--- src/rtl/mips_multicycle_control.sv ---
// Multicycle MIPS control unit: Moore FSM sequencing fetch/decode/execute
// for lw, sw, R-type ALU ops, beq, addi and j. Unsupported opcodes and
// R-type functs are flagged with a single-cycle IllegalOp/InstrDone pulse.
module mips_multicycle_control (
  input  logic       clk,
  input  logic       reset,
  input  logic [5:0] Op,
  input  logic [5:0] Funct,
  input  logic       Zero,
  output logic [3:0] ALUControl,
  output logic       ALUSrcA,
  output logic [1:0] ALUSrcB,
  output logic       IorD,
  output logic       MemWrite,
  output logic       IRWrite,
  output logic       RegDst,
  output logic       MemtoReg,
  output logic       RegWrite,
  output logic [1:0] PCSrc,
  output logic       PCEn,
  output logic       InstrDone,
  output logic       IllegalOp
);

  typedef enum logic [3:0] {
    StFetch   = 4'd0,
    StDecode  = 4'd1,
    StMemAdr  = 4'd2,
    StMemRd   = 4'd3,
    StMemWb   = 4'd4,
    StMemWr   = 4'd5,
    StExecute = 4'd6,
    StAluWb   = 4'd7,
    StBranch  = 4'd8,
    StAddiEx  = 4'd9,
    StAddiWb  = 4'd10,
    StJump    = 4'd11
  } state_e;

  localparam logic [5:0] OpRtype = 6'b000000;
  localparam logic [5:0] OpLw    = 6'b100011;
  localparam logic [5:0] OpSw    = 6'b101011;
  localparam logic [5:0] OpBeq   = 6'b000100;
  localparam logic [5:0] OpAddi  = 6'b001000;
  localparam logic [5:0] OpJ     = 6'b000010;

  localparam logic [3:0] AluAdd = 4'b0010;
  localparam logic [3:0] AluSub = 4'b0110;
  localparam logic [3:0] AluAnd = 4'b0011;
  localparam logic [3:0] AluOr  = 4'b0100;
  localparam logic [3:0] AluXor = 4'b0101;

  state_e state_q, state_d;
  logic   pc_write;
  logic   branch;

  // State register; reset wins over any pending transition.
  always_ff @(posedge clk) begin
    if (reset) state_q <= StFetch;
    else       state_q <= state_d;
  end

  // Next-state and output decode; reset forces the idle output pattern.
  always_comb begin
    state_d    = state_q;
    ALUControl = AluAdd;
    ALUSrcA    = 1'b0;
    ALUSrcB    = 2'b00;
    IorD       = 1'b0;
    MemWrite   = 1'b0;
    IRWrite    = 1'b0;
    RegDst     = 1'b0;
    MemtoReg   = 1'b0;
    RegWrite   = 1'b0;
    PCSrc      = 2'b00;
    InstrDone  = 1'b0;
    IllegalOp  = 1'b0;
    pc_write   = 1'b0;
    branch     = 1'b0;

    unique case (state_q)
      StFetch: begin
        IRWrite  = 1'b1;
        ALUSrcB  = 2'b01;
        pc_write = 1'b1;
        state_d  = StDecode;
      end
      StDecode: begin
        // Speculative branch target: PC+4 + (imm << 2)
        ALUSrcB = 2'b11;
        case (Op)
          OpLw, OpSw: state_d = StMemAdr;
          OpRtype:    state_d = StExecute;
          OpBeq:      state_d = StBranch;
          OpAddi:     state_d = StAddiEx;
          OpJ:        state_d = StJump;
          default: begin
            state_d   = StFetch;
            IllegalOp = 1'b1;
            InstrDone = 1'b1;
          end
        endcase
      end
      StMemAdr: begin
        ALUSrcA = 1'b1;
        ALUSrcB = 2'b10;
        state_d = (Op == OpLw) ? StMemRd : StMemWr;
      end
      StMemRd: begin
        IorD    = 1'b1;
        state_d = StMemWb;
      end
      StMemWb: begin
        MemtoReg  = 1'b1;
        RegWrite  = 1'b1;
        InstrDone = 1'b1;
        state_d   = StFetch;
      end
      StMemWr: begin
        IorD      = 1'b1;
        MemWrite  = 1'b1;
        InstrDone = 1'b1;
        state_d   = StFetch;
      end
      StExecute: begin
        ALUSrcA = 1'b1;
        state_d = StAluWb;
        case (Funct)
          6'b100000: ALUControl = AluAdd;
          6'b100010: ALUControl = AluSub;
          6'b100100: ALUControl = AluAnd;
          6'b100101: ALUControl = AluOr;
          6'b100110: ALUControl = AluXor;
          default: begin
            // Abort before write-back so no register is touched
            IllegalOp = 1'b1;
            InstrDone = 1'b1;
            state_d   = StFetch;
          end
        endcase
      end
      StAluWb: begin
        RegDst    = 1'b1;
        RegWrite  = 1'b1;
        InstrDone = 1'b1;
        state_d   = StFetch;
      end
      StBranch: begin
        ALUSrcA    = 1'b1;
        ALUControl = AluSub;
        PCSrc      = 2'b01;
        branch     = 1'b1;
        InstrDone  = 1'b1;
        state_d    = StFetch;
      end
      StAddiEx: begin
        ALUSrcA = 1'b1;
        ALUSrcB = 2'b10;
        state_d = StAddiWb;
      end
      StAddiWb: begin
        RegWrite  = 1'b1;
        InstrDone = 1'b1;
        state_d   = StFetch;
      end
      StJump: begin
        PCSrc     = 2'b10;
        pc_write  = 1'b1;
        InstrDone = 1'b1;
        state_d   = StFetch;
      end
      default: state_d = StFetch;
    endcase

    if (reset) begin
      ALUControl = AluAdd;
      ALUSrcA    = 1'b0;
      ALUSrcB    = 2'b00;
      IorD       = 1'b0;
      MemWrite   = 1'b0;
      IRWrite    = 1'b0;
      RegDst     = 1'b0;
      MemtoReg   = 1'b0;
      RegWrite   = 1'b0;
      PCSrc      = 2'b00;
      InstrDone  = 1'b0;
      IllegalOp  = 1'b0;
      pc_write   = 1'b0;
      branch     = 1'b0;
    end
  end

  // PC update: unconditional writes, or taken branch
  assign PCEn = pc_write | (branch & Zero);

endmodule

--- config.mk ---
export PLATFORM = ihp-sg13g2
export DESIGN_NAME = mips_multicycle_control
export DESIGN_NICKNAME = d
export VERILOG_FILES = /design/src/rtl/mips_multicycle_control.sv
export SDC_FILE = /design/constraint.sdc
export NUM_CORES = 1
export LEC_CHECK = 0
export BUFFER_PORTS_ARGS = -buffer_cell sg13g2_buf_2
export CAP_MARGIN = 20
export CELL_PAD_IN_SITES_DETAIL_PLACEMENT = 1
export CELL_PAD_IN_SITES_GLOBAL_PLACEMENT = 2
export CORE_UTILIZATION = 27
export DETAILED_ROUTE_END_ITERATION = 16
export HOLD_SLACK_MARGIN = 0.06
export PLACE_DENSITY = 0.88
export SETUP_SLACK_MARGIN = 0.4
export SYNTH_ARGS = -nofsm -noshare
export SYNTH_HDL_FRONTEND = slang
export SYNTH_SLANG_ARGS = --single-unit
export TNS_END_PERCENT = 1
--- constraint.sdc ---
create_clock -name clk -period 1.54 [get_ports clk]
set_input_delay 0.462 -clock clk [delete_from_list [all_inputs] [get_ports clk]]
set_output_delay 0.462 -clock clk [all_outputs]
set_load 0.01 [all_outputs]
Yosys cells after proc, flatten, opt, wreduce, memory -nomap -nowiden

Cells that the tools add are included.

Flip-flop bits (word level): 4
Bits of input ports: 15
Output and inout bits: 18
Logic and storage cells: 70

Eq/ne operators: 21
Muxes and demuxes: 35
Bitwise gates (word level): 2
Reductions and logical operators: 11

Operators by type and width:

| kind                                                            | count |
|---|---|
| 6-bit == test, second input constant                            | 7 |
| 4-bit case mux with 6 select lines                              | 1 |
| 1-bit 2-to-1 mux                                                | 22 |
| 4-bit case mux with 5 select lines                              | 1 |
| 4-bit by 3-bit == test with 1-bit output, second input constant | 4 |
| 4-bit == test, second input constant                            | 4 |
| 3-bit case mux with 4 select lines                              | 1 |
| 6-bit OR reduction                                              | 2 |
| 4-bit by 2-bit == test with 1-bit output, second input constant | 2 |
| 2-bit OR reduction                                              | 4 |
| 6-bit by 2-bit == test with 1-bit output, second input constant | 1 |
| 6-bit by 3-bit == test with 1-bit output, second input constant | 1 |
| 6-bit by 4-bit == test with 1-bit output, second input constant | 1 |
| 6-bit logical NOT                                               | 1 |
| 3-bit 2-to-1 mux                                                | 2 |
| 2-bit case mux with 3 select lines                              | 1 |
| 3-bit case mux with 2 select lines                              | 1 |
| 5-bit OR reduction                                              | 1 |
| 4-bit by 1-bit == test with 1-bit output, second input constant | 1 |
| 4-bit logical NOT                                               | 1 |
| 2-bit 2-to-1 mux                                                | 2 |
| 4-bit 2-to-1 mux                                                | 1 |
| 2-bit case mux with 2 select lines                              | 1 |
| 4-bit OR reduction                                              | 1 |
| other kinds (5)                                                 | 5 |

Depth between registers and ports, before layout

Gate-level depths: netlist of the first run.

Depth in word-level cells: 5
Mapped depth: 6
Gate-level depth less buffers: 5

Worst setup path after synthesis of the first run

No wires, ideal clock.

Path kind: input-to-output
From: input port reset
To: output port InstrDone
Data arrival time: 1.096 ns
Data required time: 1.078 ns
Setup slack: -0.018 ns
Cell stages on the path: 6
Path buffers: 1
Cells stage by stage: buf_8 > or2_1 > nand2b_1 > nand2b_1 > o21ai_1 > nand2b_1

Cells in the longest elaborated chain, start to end: 1

RTL lines:

| what             | RTL line | text |
|---|---|---|
| from (decl)      | 6        | `input logic reset,` |
| 1-bit 2-to-1 mux | 175      | `if (reset) begin` |
| to (decl)        | 21       | `output logic InstrDone,` |

No other way between the ends.

Worst setup path in the final report of the first run

From: input port Op[1]
To: output port InstrDone

Cells in the longest elaborated chain, start to end: 5

RTL lines:

| what                                        | RTL line | text |
|---|---|---|
| from (decl)                                 | 7        | `input logic [5:0] Op,` |
| 6-bit == test, or another cell as far along | 91       | `case (Op)` |
| 6-bit OR reduction (no source line) (*)     | n/a      |  |
| 1-bit 2-to-1 mux (*)                        | 91       |  |
| 1-bit case mux with 3 select lines (*)      | 81       | `unique case (state_q)` |
| 1-bit 2-to-1 mux (*)                        | 175      |  |

Mark *: on every way between the ends. The rest lies on a longest branch, timed or not.

==> summary.md, run 1 <==
| Metric | Value |
|---|---|
| GRT Resource Usage Total | 0.0489 |
| Netlist cell types | 26 |
| # nets final | about 170 |
| Drt pass-1 iters | 4 |
| Worst-path clk slew | ~0.030 ns |
| I/O pin cnt | 33 |
| Max-fanout violation count | 0 |
| Post-route ant nets | 0 |
| Filler cell count | roughly 320 |
| # setup viols final | 2 |
| TritonCTS Buffers | 3 |
| DR WL Metal4 | 39 um |
| Largest net degree at the start of global routing | 9 |
| Placed cell areas | about 1500 um^2 |
| Final Cycle Share | 1.04 |
| Critical Path, Cell by Cell | buf_16 > or4_1 > o21ai_1 > nor2b_2 > o21ai_1 > nand2b_1 > buf_2 |
| Commonest register cell after synthesis | dfrbpq_1 |
| Register area | approximately 200 um^2 |
| Mapped Cells | between 90 and 100 |
| Crit path largest cell delay | about 0.20 ns |
| Worst-skew pair later-pin latency | approximately 0.14 ns |
| Initial Util | 0.294 |
| Worst endpoint required time | roughly 1.1 ns |
| Initial antenna violation count | 0 |
| Max FFs per register | 4 |
| Most common cell after layout, fill and taps aside | buf_2 |
| CORE AREA | approximately 3900 um^2 |
| Root buffer cell | buf_2 |
| Final hold viol count | 0 |
| Synth warnings | 1 |
| Max_cap viols | 0 |
| First-pass GRT wire length | between 5 and 6 mm |
| DIE AREA | 10,100 um^2 |
| CP max FO | 4 |
| #FFs+latches synth | 4 |
| CTS tree | done |
| Hold buffers post-CTS | 0 |
| Synthesized area per cell | ~12 um^2 |
| Maximum VDD drop | approximately 0.00062 V |
| Worst EP arrival | 1.14 ns |
| Tmin final | 1.60 ns |
| Top flop regs | state_q (4) |
| Cell Area, Synth | about 1200 um^2 |
| Final Max Slew Viols | 0 |
| Slew margin rel. | 0.931 |
| RSZ-0062 raised after global routing | true |
| # rows | 16 |
| Metal3 wire len | 1.46 mm |
| Setup ws final | -0.0614 ns |
| Cell mode on critical path | o21ai_1 |
| Largest register by flop count | state_q |
| RD Place Congestion | ~0.53 |
| Crit end category | output port |
| Slew @ Worst Pin | around 0.17 ns |
| Status | finished with violations |
| Vias in the first global route | about 880 |
| Share of cells above drive strength 1 | 0.355 |
| DR iter-0 viols | 51 |
| Total congestion overflow | 0 |
| PD cells | about 180 nW/um^2 |
| Synthesis-to-finish area growth | 52.1% |
| Total number of vias | about 830 |
| FMAX | 0.624 GHz |
| Total wire length | roughly 3.5 mm |
| Crit start category | input pin |
| Clk buf depth | 2 |
| Die Span Y | 100 um |
| Avg WL per Cell | around 23 um |
| Final Skew | about 0.0024 ns |
| Final instance area | around 1700 um^2 |
| Register area share after synthesis | 0.170 |
| CP Class | in -> out |
| Top area cells in the synthesized netlist | dfrbpq_1 (17%), nand2b_1 (7.9%), o21ai_1 (7.9%), nor2_1 (7.6%), nor3_1 (6.3%) |
| Violated checks | negative setup slack |
| N_diodes | 0 |
| Crit-path slowest cell | or4_1 |
| Pleak | around 130 nW |
| Drt drc | 0 |
| Vias per inst | 5.49 |
| Multi-input gate area | between 800 and 900 um^2 |
| Post-synth top area cell | dfrbpq_1 |
| Die Span X | between 100 and 150 um |
| Worst Hold Slack | 0.427 ns |
| Post-synth top area share | 0.170 |
| Clk sinks | 4 |
| H-tree depth | 1 |
| Worst min-delay path class | reg -> reg |
| # Taps | 0 |
| Metal2 Routed Length | 1.98 mm |
| Detailed-placement wirelength estimate | 2.85 mm |
| Most frequent cells in the layout | buf_2 (32), buf_1 (18), nor2_1 (12) |
| Buffers on Ports | 31 |
[routing by layer]
layer,vias up,track usage,share of wire
Metal1,456,-,-
Metal2,368,0.124,0.57
Metal3,10,0.0769,0.42
Metal4,0,0,0.011
Metal5,-,0,0
[report_power, final]
part	switching [W]	internal [W]	total (W)
Clock	0.0000247	0.0000379	0.0000627
Sequential	0.00000268	0.000145	0.000148
Combinational	0.0000476	0.0000580	0.000106
[worst max-delay path: cells and delay by family]
kind,cells,cell delay [ns]
AO/OA/AOI/OAI,2,0.11
buffers and inverters,2,0.15
AND/OR/NAND/NOR,3,0.42
[cells by family after synthesis]
group           after synthesis  share of synthesized area
simple gates                 60                      0.480
compound gates               21                      0.180
buf+inv                      10                      0.133
flops                         4                      0.170
xor+xnor                      2                     0.0252
other cells                   2                     0.0126
[final cells by class]
class	instances	area share
Inverter	4	0.0145
Sequential cell	4	0.116
Timing Repair Buffer	53	0.343
Multi-Input combinational cell	83	0.490
Clock buffer	3	0.0156
Tie cell	5	0.0207
[cell usage after synthesis, types with 2 or more instances]
cell type	instances
buf_1	2
o21ai_1	10
a21oi_1	5
nand2_1	6
a22oi_1	4
nand3_1	5
nand2b_1	10
inv_1	4
and2_1	3
and4_1	2
buf_8	3
nor2_1	12
nor2b_1	3
dfrbpq_1	4
or2_1	2
or4_1	2
nor4_1	5
nor3_1	8
xor2_1	2
[stage by stage]
stage                     setup TNS, ns  utilization  std cells  power (W)  setup slack (ns)
after floorplan                 -0.0175            -        102   0.000193           -0.0175
after global placement           -0.112        0.377        148   0.000226           -0.0650
after detailed placement         -0.178        0.377        148   0.000229           -0.0950
after CTS                       -0.0843        0.421        152   0.000308           -0.0506
after global routing             -0.305        0.446        152   0.000335            -0.130
final                           -0.0984        0.446        152   0.000316           -0.0614
[worst paths after layout]
check | slack (ns) | to | depth (start not counted) | startpoint
worst max-delay path | -0.06 | InstrDone | 7 | Op[1]
worst max register to register | 0.51 | state_q[2]$_SDFF_PP0_ | 5 | state_q[1]$_SDFF_PP0_
worst min register to register | 0.43 | state_q[1]$_SDFF_PP0_ | 3 | state_q[2]$_SDFF_PP0_
worst min-delay path | 0.43 | state_q[1]$_SDFF_PP0_ | 3 | state_q[2]$_SDFF_PP0_
[repair_timing]
item                       in CTS  in global routing
gates resized for setup        13                 15
setup buffers                   1                  0
hold endpoints to repair        0                  0
setup endpoints to repair      19                 20
pin swaps                       6                  8
(Power assumes the default switching activity.)
==> run 2, diff against run 1 <==
--- a/config.mk
+++ b/config.mk
@@ -14,6 +14,7 @@
 export HOLD_SLACK_MARGIN = 0.06
 export PLACE_DENSITY = 0.88
 export SETUP_SLACK_MARGIN = 0.4
+export SLEW_MARGIN = 40
 export SYNTH_ARGS = -nofsm -noshare
 export SYNTH_HDL_FRONTEND = slang
 export SYNTH_SLANG_ARGS = --single-unit
==> constraint.sdc (replaced) <==
create_clock -name clk -period 1.7 [get_ports clk]
set_input_delay 0.51 -clock clk [delete_from_list [all_inputs] [get_ports clk]]
set_output_delay 0.51 -clock clk [all_outputs]
set_load 0.01 [all_outputs]
==> summary.md, run 2 (same netlist as run 1, synthesis figures left out) <==
| Metric | Value |
|---|---|
| Most frequent cells in the layout | buf_2 (32), buf_1 (22), nor2_1 (10), o21ai_1 (10), nand2b_1 (9) |
| Crit path largest cell delay | 0.20 ns (about the same) |
| Setup TNS | -0.0670 ns (+0.0314 ns) |
| Final Max Slew Viols | 0 (unchanged) |
| CP Class | in -> out |
| Slew @ Worst Pin | 0.220 ns (+0.0462 ns) |
| H-tree depth | 1 (unchanged) |
| PD cells | 159 nW/um^2 (-12%) |
| Critical R2R Launch | state_q[1]$_SDFF_PP0_ |
| Crit start category | input pin |
| Total congestion overflow | 0 (unchanged) |
| Maximum VDD drop | 0.000713 V (+14%) |
| Buffers on Ports | 31 (unchanged) |
| Max-fanout violation count | 0 (unchanged) |
| Worst EP arrival | 1.23 ns (+0.09 ns) |
| Post-route ant nets | 0 (unchanged) |
| R2r endpoint | state_q[2]$_SDFF_PP0_ |
| Die Span Y | 100 um (unchanged) |
| CP max FO | 4 (unchanged) |
| # nets final | 176 (+4.1%) |
| CP Capture Point | InstrDone |
| Crit-path slowest cell | or4_1 |
| R2r setup slk | 0.68 ns (+0.17 ns) |
| Die Span X | 100 um (unchanged) |
| Crit end category | output port |
| Worst-skew pair later-pin latency | 0.14 ns (about the same) |
| # rows | 16 (unchanged) |
| CP delay by family, top | simple AND/OR/NAND/NOR gates |
| Final hold viol count | 0 (unchanged) |
| Pleak | 122 nW (-4.1%) |
| I/O pin cnt | 33 (unchanged) |
| Total number of vias | 889 (+6.6%) |
| Share of cells above drive strength 1 | 0.403 (+0.0473) |
| WP buf/inv | 2 (unchanged) |
| Final Cycle Share | 1.02 |
| Synthesis-to-finish area growth | 64.8% |
| Root buffer cell | buf_2 |
| Most common cell after layout, fill and taps aside | buf_2 |
| Final Skew | 0.00640 ns (+0.00402 ns) |
| FMAX | between 0.5 and 0.6 GHz |
| Worst min-delay path class | reg -> reg |
| # Taps | 0 (unchanged) |
| Tmin final | roughly 1.7 ns |
| Status | finished with violations |
| Detailed-placement wirelength estimate | 2.89 mm (+1.2%) |
| Drt pass-1 iters | 4 (unchanged) |
| Largest net degree at the start of global routing | 9 (unchanged) |
| Final non-filler cell total | 159 (+4.6%) |
| GRT Resource Usage Total | 0.0540 (+0.00517) |
| TritonCTS Buffers | 3 (unchanged) |
| Initial antenna violation count | 0 (unchanged) |
| Violated checks | negative setup slack |
| Top flop regs | state_q (4) |
| Clk buf depth | 2 (unchanged) |
| Max_cap viols | 0 (unchanged) |
| CORE AREA | 3920 um^2 (unchanged) |
| Slew margin rel. | 0.912 (-0.0184) |
| RSZ-0062 raised after global routing | true |
| Worst slack, placed | -0.0442 ns (+0.0508 ns) |
| Vias per inst | 5.59 (+1.9%) |
| Total wire length | 3.90 mm (+12%) |
| RD Place Congestion | 0.529 (about the same) |
| Pwr Total | 0.000301 W (-4.7%) |
| DR iter-0 viols | 44 (-14%) |
| Worst endpoint required time | 1.19 ns (+0.11 ns) |
| DIE AREA | 10,100 um^2 (unchanged) |
| Setup ws final | -0.0424 ns (+0.0190 ns) |
| Cell mode on critical path | o21ai_1 |
| Critical Path, Cell by Cell | buf_16 > or4_1 > o21ai_1 > nor2b_2 > o21ai_1 > nand2b_1 > buf_2 |
| Vias in the first global route | 873 (-1.2%) |
| First-pass GRT wire length | 5.93 mm (+10%) |
| Largest register by flop count | state_q |
| Drt drc | 0 (unchanged) |
| R2R cell count | 5 (unchanged) |
| # setup viols final | 2 (unchanged) |
| N_diodes | 0 (unchanged) |
| Levels on crit path | 7 (unchanged) |
| CP startpoint | Op[1] |
| Worst-path clk slew | 0.03 ns (about the same) |
| Max FFs per register | 4 (unchanged) |
| Clk sinks | 4 (unchanged) |
| CTS tree | done |
| Avg WL per Cell | 24.5 um (+7.3%) |
| Initial Util | 0.294 (unchanged) |
| Placed cells | 146 (-1.4%) |
==> run 2: changes by cell type in the layout (fill, tap and decap cells not counted), moves of 2 or more <==
| cell | change |
|---|---|
| nor2_2 | +2 |
| buf_8 | +3 |
| nor3_1 | -4 |
| buf_1 | +4 |
| nor2_1 | -2 |
| nor3_2 | +4 |
==> run 2: tightest hold or removal path, cell delays in order, from the launching register on <==
cell      delay (ns)
dfrbpq_2        0.23
nor3_1          0.11
nor4_1          0.05
==> run 2: power by group <==
group	internal, W	switching (W)	total (W)
Clock	0.0000344	0.0000252	0.0000597
Sequential	0.000131	0.00000373	0.000135
Combinational	0.0000603	0.0000464	0.000107
Total	0.000226	0.0000754	0.000301
==> run 2: routing by layer <==
metal / GRT usage / vias to the layer above / wire [um]
Metal2: 0.144 / 417 / 2340
Metal1: - / 466 / -
Metal4: 0 / 0 / 17
Metal5: 0 / - / 0
Metal3: 0.0799 / 6 / 1540
==> run 2: metrics by stage <==
stage          instance area [um^2]  hold slack (ns)  utilization
5_1_grt                        1900            0.447        0.484
3_3_place_gp                   1460            0.443        0.373
4_1_cts                        1790            0.424        0.456
3_5_place_dp                   1460            0.452        0.373
6_report                       1900            0.425        0.484
2_1_floorplan                  1170            0.321            -
==> run 2: worst min path at each step <==
stage                     startpoint               endpoint  slack (ns)  depth (start not counted)
2_1_floorplan  state_q[3]$_SDFF_PP0_  state_q[0]$_SDFF_PP0_        0.32                          2
3_3_place_gp   state_q[0]$_SDFF_PP0_  state_q[2]$_SDFF_PP0_        0.44                          2
3_5_place_dp   state_q[0]$_SDFF_PP0_  state_q[2]$_SDFF_PP0_        0.45                          2
4_1_cts        state_q[0]$_SDFF_PP0_  state_q[2]$_SDFF_PP0_        0.42                          2
5_1_grt        state_q[0]$_SDFF_PP0_  state_q[2]$_SDFF_PP0_        0.45                          2
6_report       state_q[0]$_SDFF_PP0_  state_q[2]$_SDFF_PP0_        0.42                          2
==> run 2: repair_timing <==
item | 4_1_cts | 5_1_grt
setup buffers | 0 | 10
cloned | 0 | 0
endpoints found under the hold margin | 0 | 0
resized for setup | 36 | 6
endpoints found under the setup margin | 17 | 18
hold buffers | 0 | 0
pin swaps | 13 | 9
==> run 2: layout make-up <==
type                       count  area, um^2
fill                         302        2020
timing repair buffer          60         700
tie                            5        36.3
multi-input combinational     83         894
clock buffer                   3        27.2
inverter                       4        36.3
sequential                     4         201
==> run 3, diff against run 2 <==
--- a/config.mk
+++ b/config.mk
@@ -7,14 +7,15 @@
 export LEC_CHECK = 0
 export BUFFER_PORTS_ARGS = -buffer_cell sg13g2_buf_2
 export CAP_MARGIN = 20
-export CELL_PAD_IN_SITES_DETAIL_PLACEMENT = 1
-export CELL_PAD_IN_SITES_GLOBAL_PLACEMENT = 2
-export CORE_UTILIZATION = 27
+export CELL_PAD_IN_SITES_DETAIL_PLACEMENT = 0
+export CELL_PAD_IN_SITES_GLOBAL_PLACEMENT = 1
+export CORE_AREA = 18 18 81 84
 export DETAILED_ROUTE_END_ITERATION = 16
+export DIE_AREA = 0 0 99 102
 export HOLD_SLACK_MARGIN = 0.06
-export PLACE_DENSITY = 0.88
+export PLACE_DENSITY = 0.77
 export SETUP_SLACK_MARGIN = 0.4
-export SLEW_MARGIN = 40
+export SLEW_MARGIN = 20
 export SYNTH_ARGS = -nofsm -noshare
 export SYNTH_HDL_FRONTEND = slang
 export SYNTH_SLANG_ARGS = --single-unit
==> summary.md, run 3 (same netlist as run 1, synthesis figures left out) <==
| Metric | Value |
|---|---|
| Slew margin rel. | 0.942 (+0.0299) |
| Status | finished with violations |
| Slew @ Worst Pin | 0.145 ns (-0.0750 ns) |
| Cell mode on critical path | o21ai_1 |
| Clk sinks | 4 (unchanged) |
| Final hold viol count | 0 (unchanged) |
| DR iter-0 viols | 32 (-27%) |
| RSZ-0062 raised after global routing | true |
| Maximum VDD drop | 0.00123 V (+73%) |
| Largest register by flop count | state_q |
| Drt pass-1 iters | 5 (+1) |
| Setup ws final | -0.00312 ns (+0.0393 ns) |
| Crit end category | output port |
| Avg WL per Cell | 22.1 um (-9.8%) |
| TritonCTS Buffers | 3 (unchanged) |
| Die Span X | 99 um (-1.3%) |
| PD cells | 158 nW/um^2 (-0.36%) |
| Placed cells | 145 (-0.68%) |
| R2r endpoint | state_q[2]$_SDFF_PP0_ |
| Final core occ | 0.465 (-0.0186) |
| Die Span Y | 102 um (+1.7%) |
| Worst endpoint required time | 1.19 ns (about the same) |
| Register area | 201 um^2 (unchanged) |
| Hold Path Depth | 2 (unchanged) |
| Worst hold endpoint | state_q[0]$_SDFF_PP0_ |
| WP buf/inv | 2 (unchanged) |
| Pleak | 145 nW (+19%) |
| DIE AREA | 10,100 um^2 (+0.44%) |
| I/O pin cnt | 33 (unchanged) |
| Vias in the first global route | 866 (-0.80%) |
| R2r setup slk | 0.67 ns (about the same) |
| Detailed-placement wirelength estimate | 2.67 mm (-7.7%) |
| Multi-input gate area | 867 um^2 (-3.0%) |
| Worst min-delay path class | reg -> reg |
| Share of cells above drive strength 1 | 0.373 (-0.0292) |
| Filler cell count | 267 (-12%) |
| N_diodes | 0 (unchanged) |
| Clk buf depth | 2 (unchanged) |
| Max FFs per register | 4 (unchanged) |
| R2R cell count | 5 (unchanged) |
| FMAX | 0.587 GHz (+2.3%) |
| Drt drc | 0 (unchanged) |
| Initial antenna violation count | 0 (unchanged) |
| Total wire length | 3.32 mm (-15%) |
| # nets final | 167 (-5.1%) |
| Final Skew | 0.00249 ns (-0.00391 ns) |
| Violated checks | negative setup slack |
| CP delay by family, top | simple AND/OR/NAND/NOR gates |
| # setup viols final | 1 (-1) |
| Total number of vias | 815 (-8.3%) |
| Final Max Slew Viols | 0 (unchanged) |
| Final non-filler cell total | 150 (-5.7%) |
| CP max FO | 4 (unchanged) |
| Root buffer cell | buf_2 |
| Pwr Total | 0.000295 W (-2.0%) |
| Buffers on Ports | 31 (unchanged) |
| Worst-skew pair later-pin latency | 0.14 ns (about the same) |
| Crit path largest cell delay | 0.20 ns (about the same) |
| Worst slack, placed | -0.0285 ns (+0.0158 ns) |
| GRT Resource Usage Total | 0.0450 (-0.00908) |
| Max_cap viols | 0 (unchanged) |
| Post-route ant nets | 0 (unchanged) |
| RD Place Congestion | 0.513 (-3.0%) |
| CP Class | in -> out |
| # rows | 17 (+1) |
| Crit start category | input pin |
| CTS tree | done |
| Synthesis-to-finish area growth | 62.1% |
| Top flop regs | state_q (4) |
| Hold Startpoint | state_q[3]$_SDFF_PP0_ |
| First-pass GRT wire length | 5.12 mm (-14%) |
| Final Cycle Share | 1.00 (-0.0231) |
| Worst Hold Slack | 0.373 ns (-0.0517 ns) |
| Most common cell after layout, fill and taps aside | buf_2 |
| Worst EP arrival | 1.19 ns (-0.04 ns) |
| Critical Path, Cell by Cell | buf_16 > or4_1 > o21ai_1 > nor2b_1 > o21ai_1 > nand2b_1 > buf_2 |
| Worst-path clk slew | 0.03 ns (about the same) |
| Crit-path slowest cell | or4_1 |
| Tmin final | 1.70 ns (-0.0393 ns) |
| # Taps | 0 (unchanged) |
| Vias per inst | 5.43 (-2.8%) |
| Largest net degree at the start of global routing | 9 (unchanged) |
| Max-fanout violation count | 0 (unchanged) |
| Total congestion overflow | 0 (unchanged) |
| H-tree depth | 1 (unchanged) |
| Most frequent cells in the layout | buf_2 (29), buf_1 (16), nor2_1 (11) |
| Critical R2R Launch | state_q[0]$_SDFF_PP0_ |
| Initial Util | 0.287 (-0.00664) |
| CORE AREA | 4010 um^2 (+2.3%) |
[run 3: cell types whose count changed in the layout (fill, tap and decap cells not counted), sizes merged]
cell  delta
buf      -9
[run 3: final cells by class]
| class | instances | area share |
|---|---|---|
| multi-input combinational | 83 | 0.465 |
| timing repair buffer | 51 | 0.373 |
| sequential | 4 | 0.108 |
| inverter | 4 | 0.0204 |
| tie | 5 | 0.0195 |
| clock buffer | 3 | 0.0146 |
[run 3: metal layers]
layer / up-vias / share of wire / GRT usage / wire [um]
Metal4: 0 / 0.0051 / 0 / 17
Metal3: 6 / 0.40 / 0.0673 / 1330
Metal1: 450 / - / - / -
Metal2: 359 / 0.59 / 0.118 / 1970
Metal5: - / 0 / 0 / 0
[run 3: timing repair]
action,in CTS,in global routing
pin swaps,2,12
resized for setup,5,36
hold buffers,0,0
gates cloned,0,0
setup buffers,1,1
endpoints found under the hold margin,0,0
endpoints found under the setup margin,17,18
[run 3: how the worst max path moves through the flow]
stage               depth (start not counted)        end  startpoint  slack (ns)
detailed placement                          7  InstrDone       Op[5]       -0.03
finish                                      7  InstrDone       Op[0]      -0.003
CTS                                         7  InstrDone       Op[1]       0.002
floorplan                                   6  InstrDone       reset        0.05
global placement                            7  InstrDone       Op[5]       -0.03
global route                                7  InstrDone       Op[5]       -0.06
[run 3: report_power, final]
group / total [W] / internal, W / switching [W]
logic: 0.000104 / 0.0000603 / 0.0000440
registers: 0.000133 / 0.000131 / 0.00000257
clock network: 0.0000579 / 0.0000344 / 0.0000234
total: 0.000295 / 0.000225 / 0.0000700
[run 3: stage by stage]
stage | instance area [um^2] | TNS [ns]
floorplan | 1170 | 0
global placement | 1450 | -0.0290
detailed placement | 1450 | -0.0351
CTS | 1560 | 0
global route | 1870 | -0.0953
finish | 1870 | -0.00312
[run 3: worst reg2reg max path: cells and delay by family, from the launching register on]
kind            cells  stage delay [ns]
flops               1             0.24
simple gates        3             0.37
compound gates      1             0.10
buf+inv             1             0.17
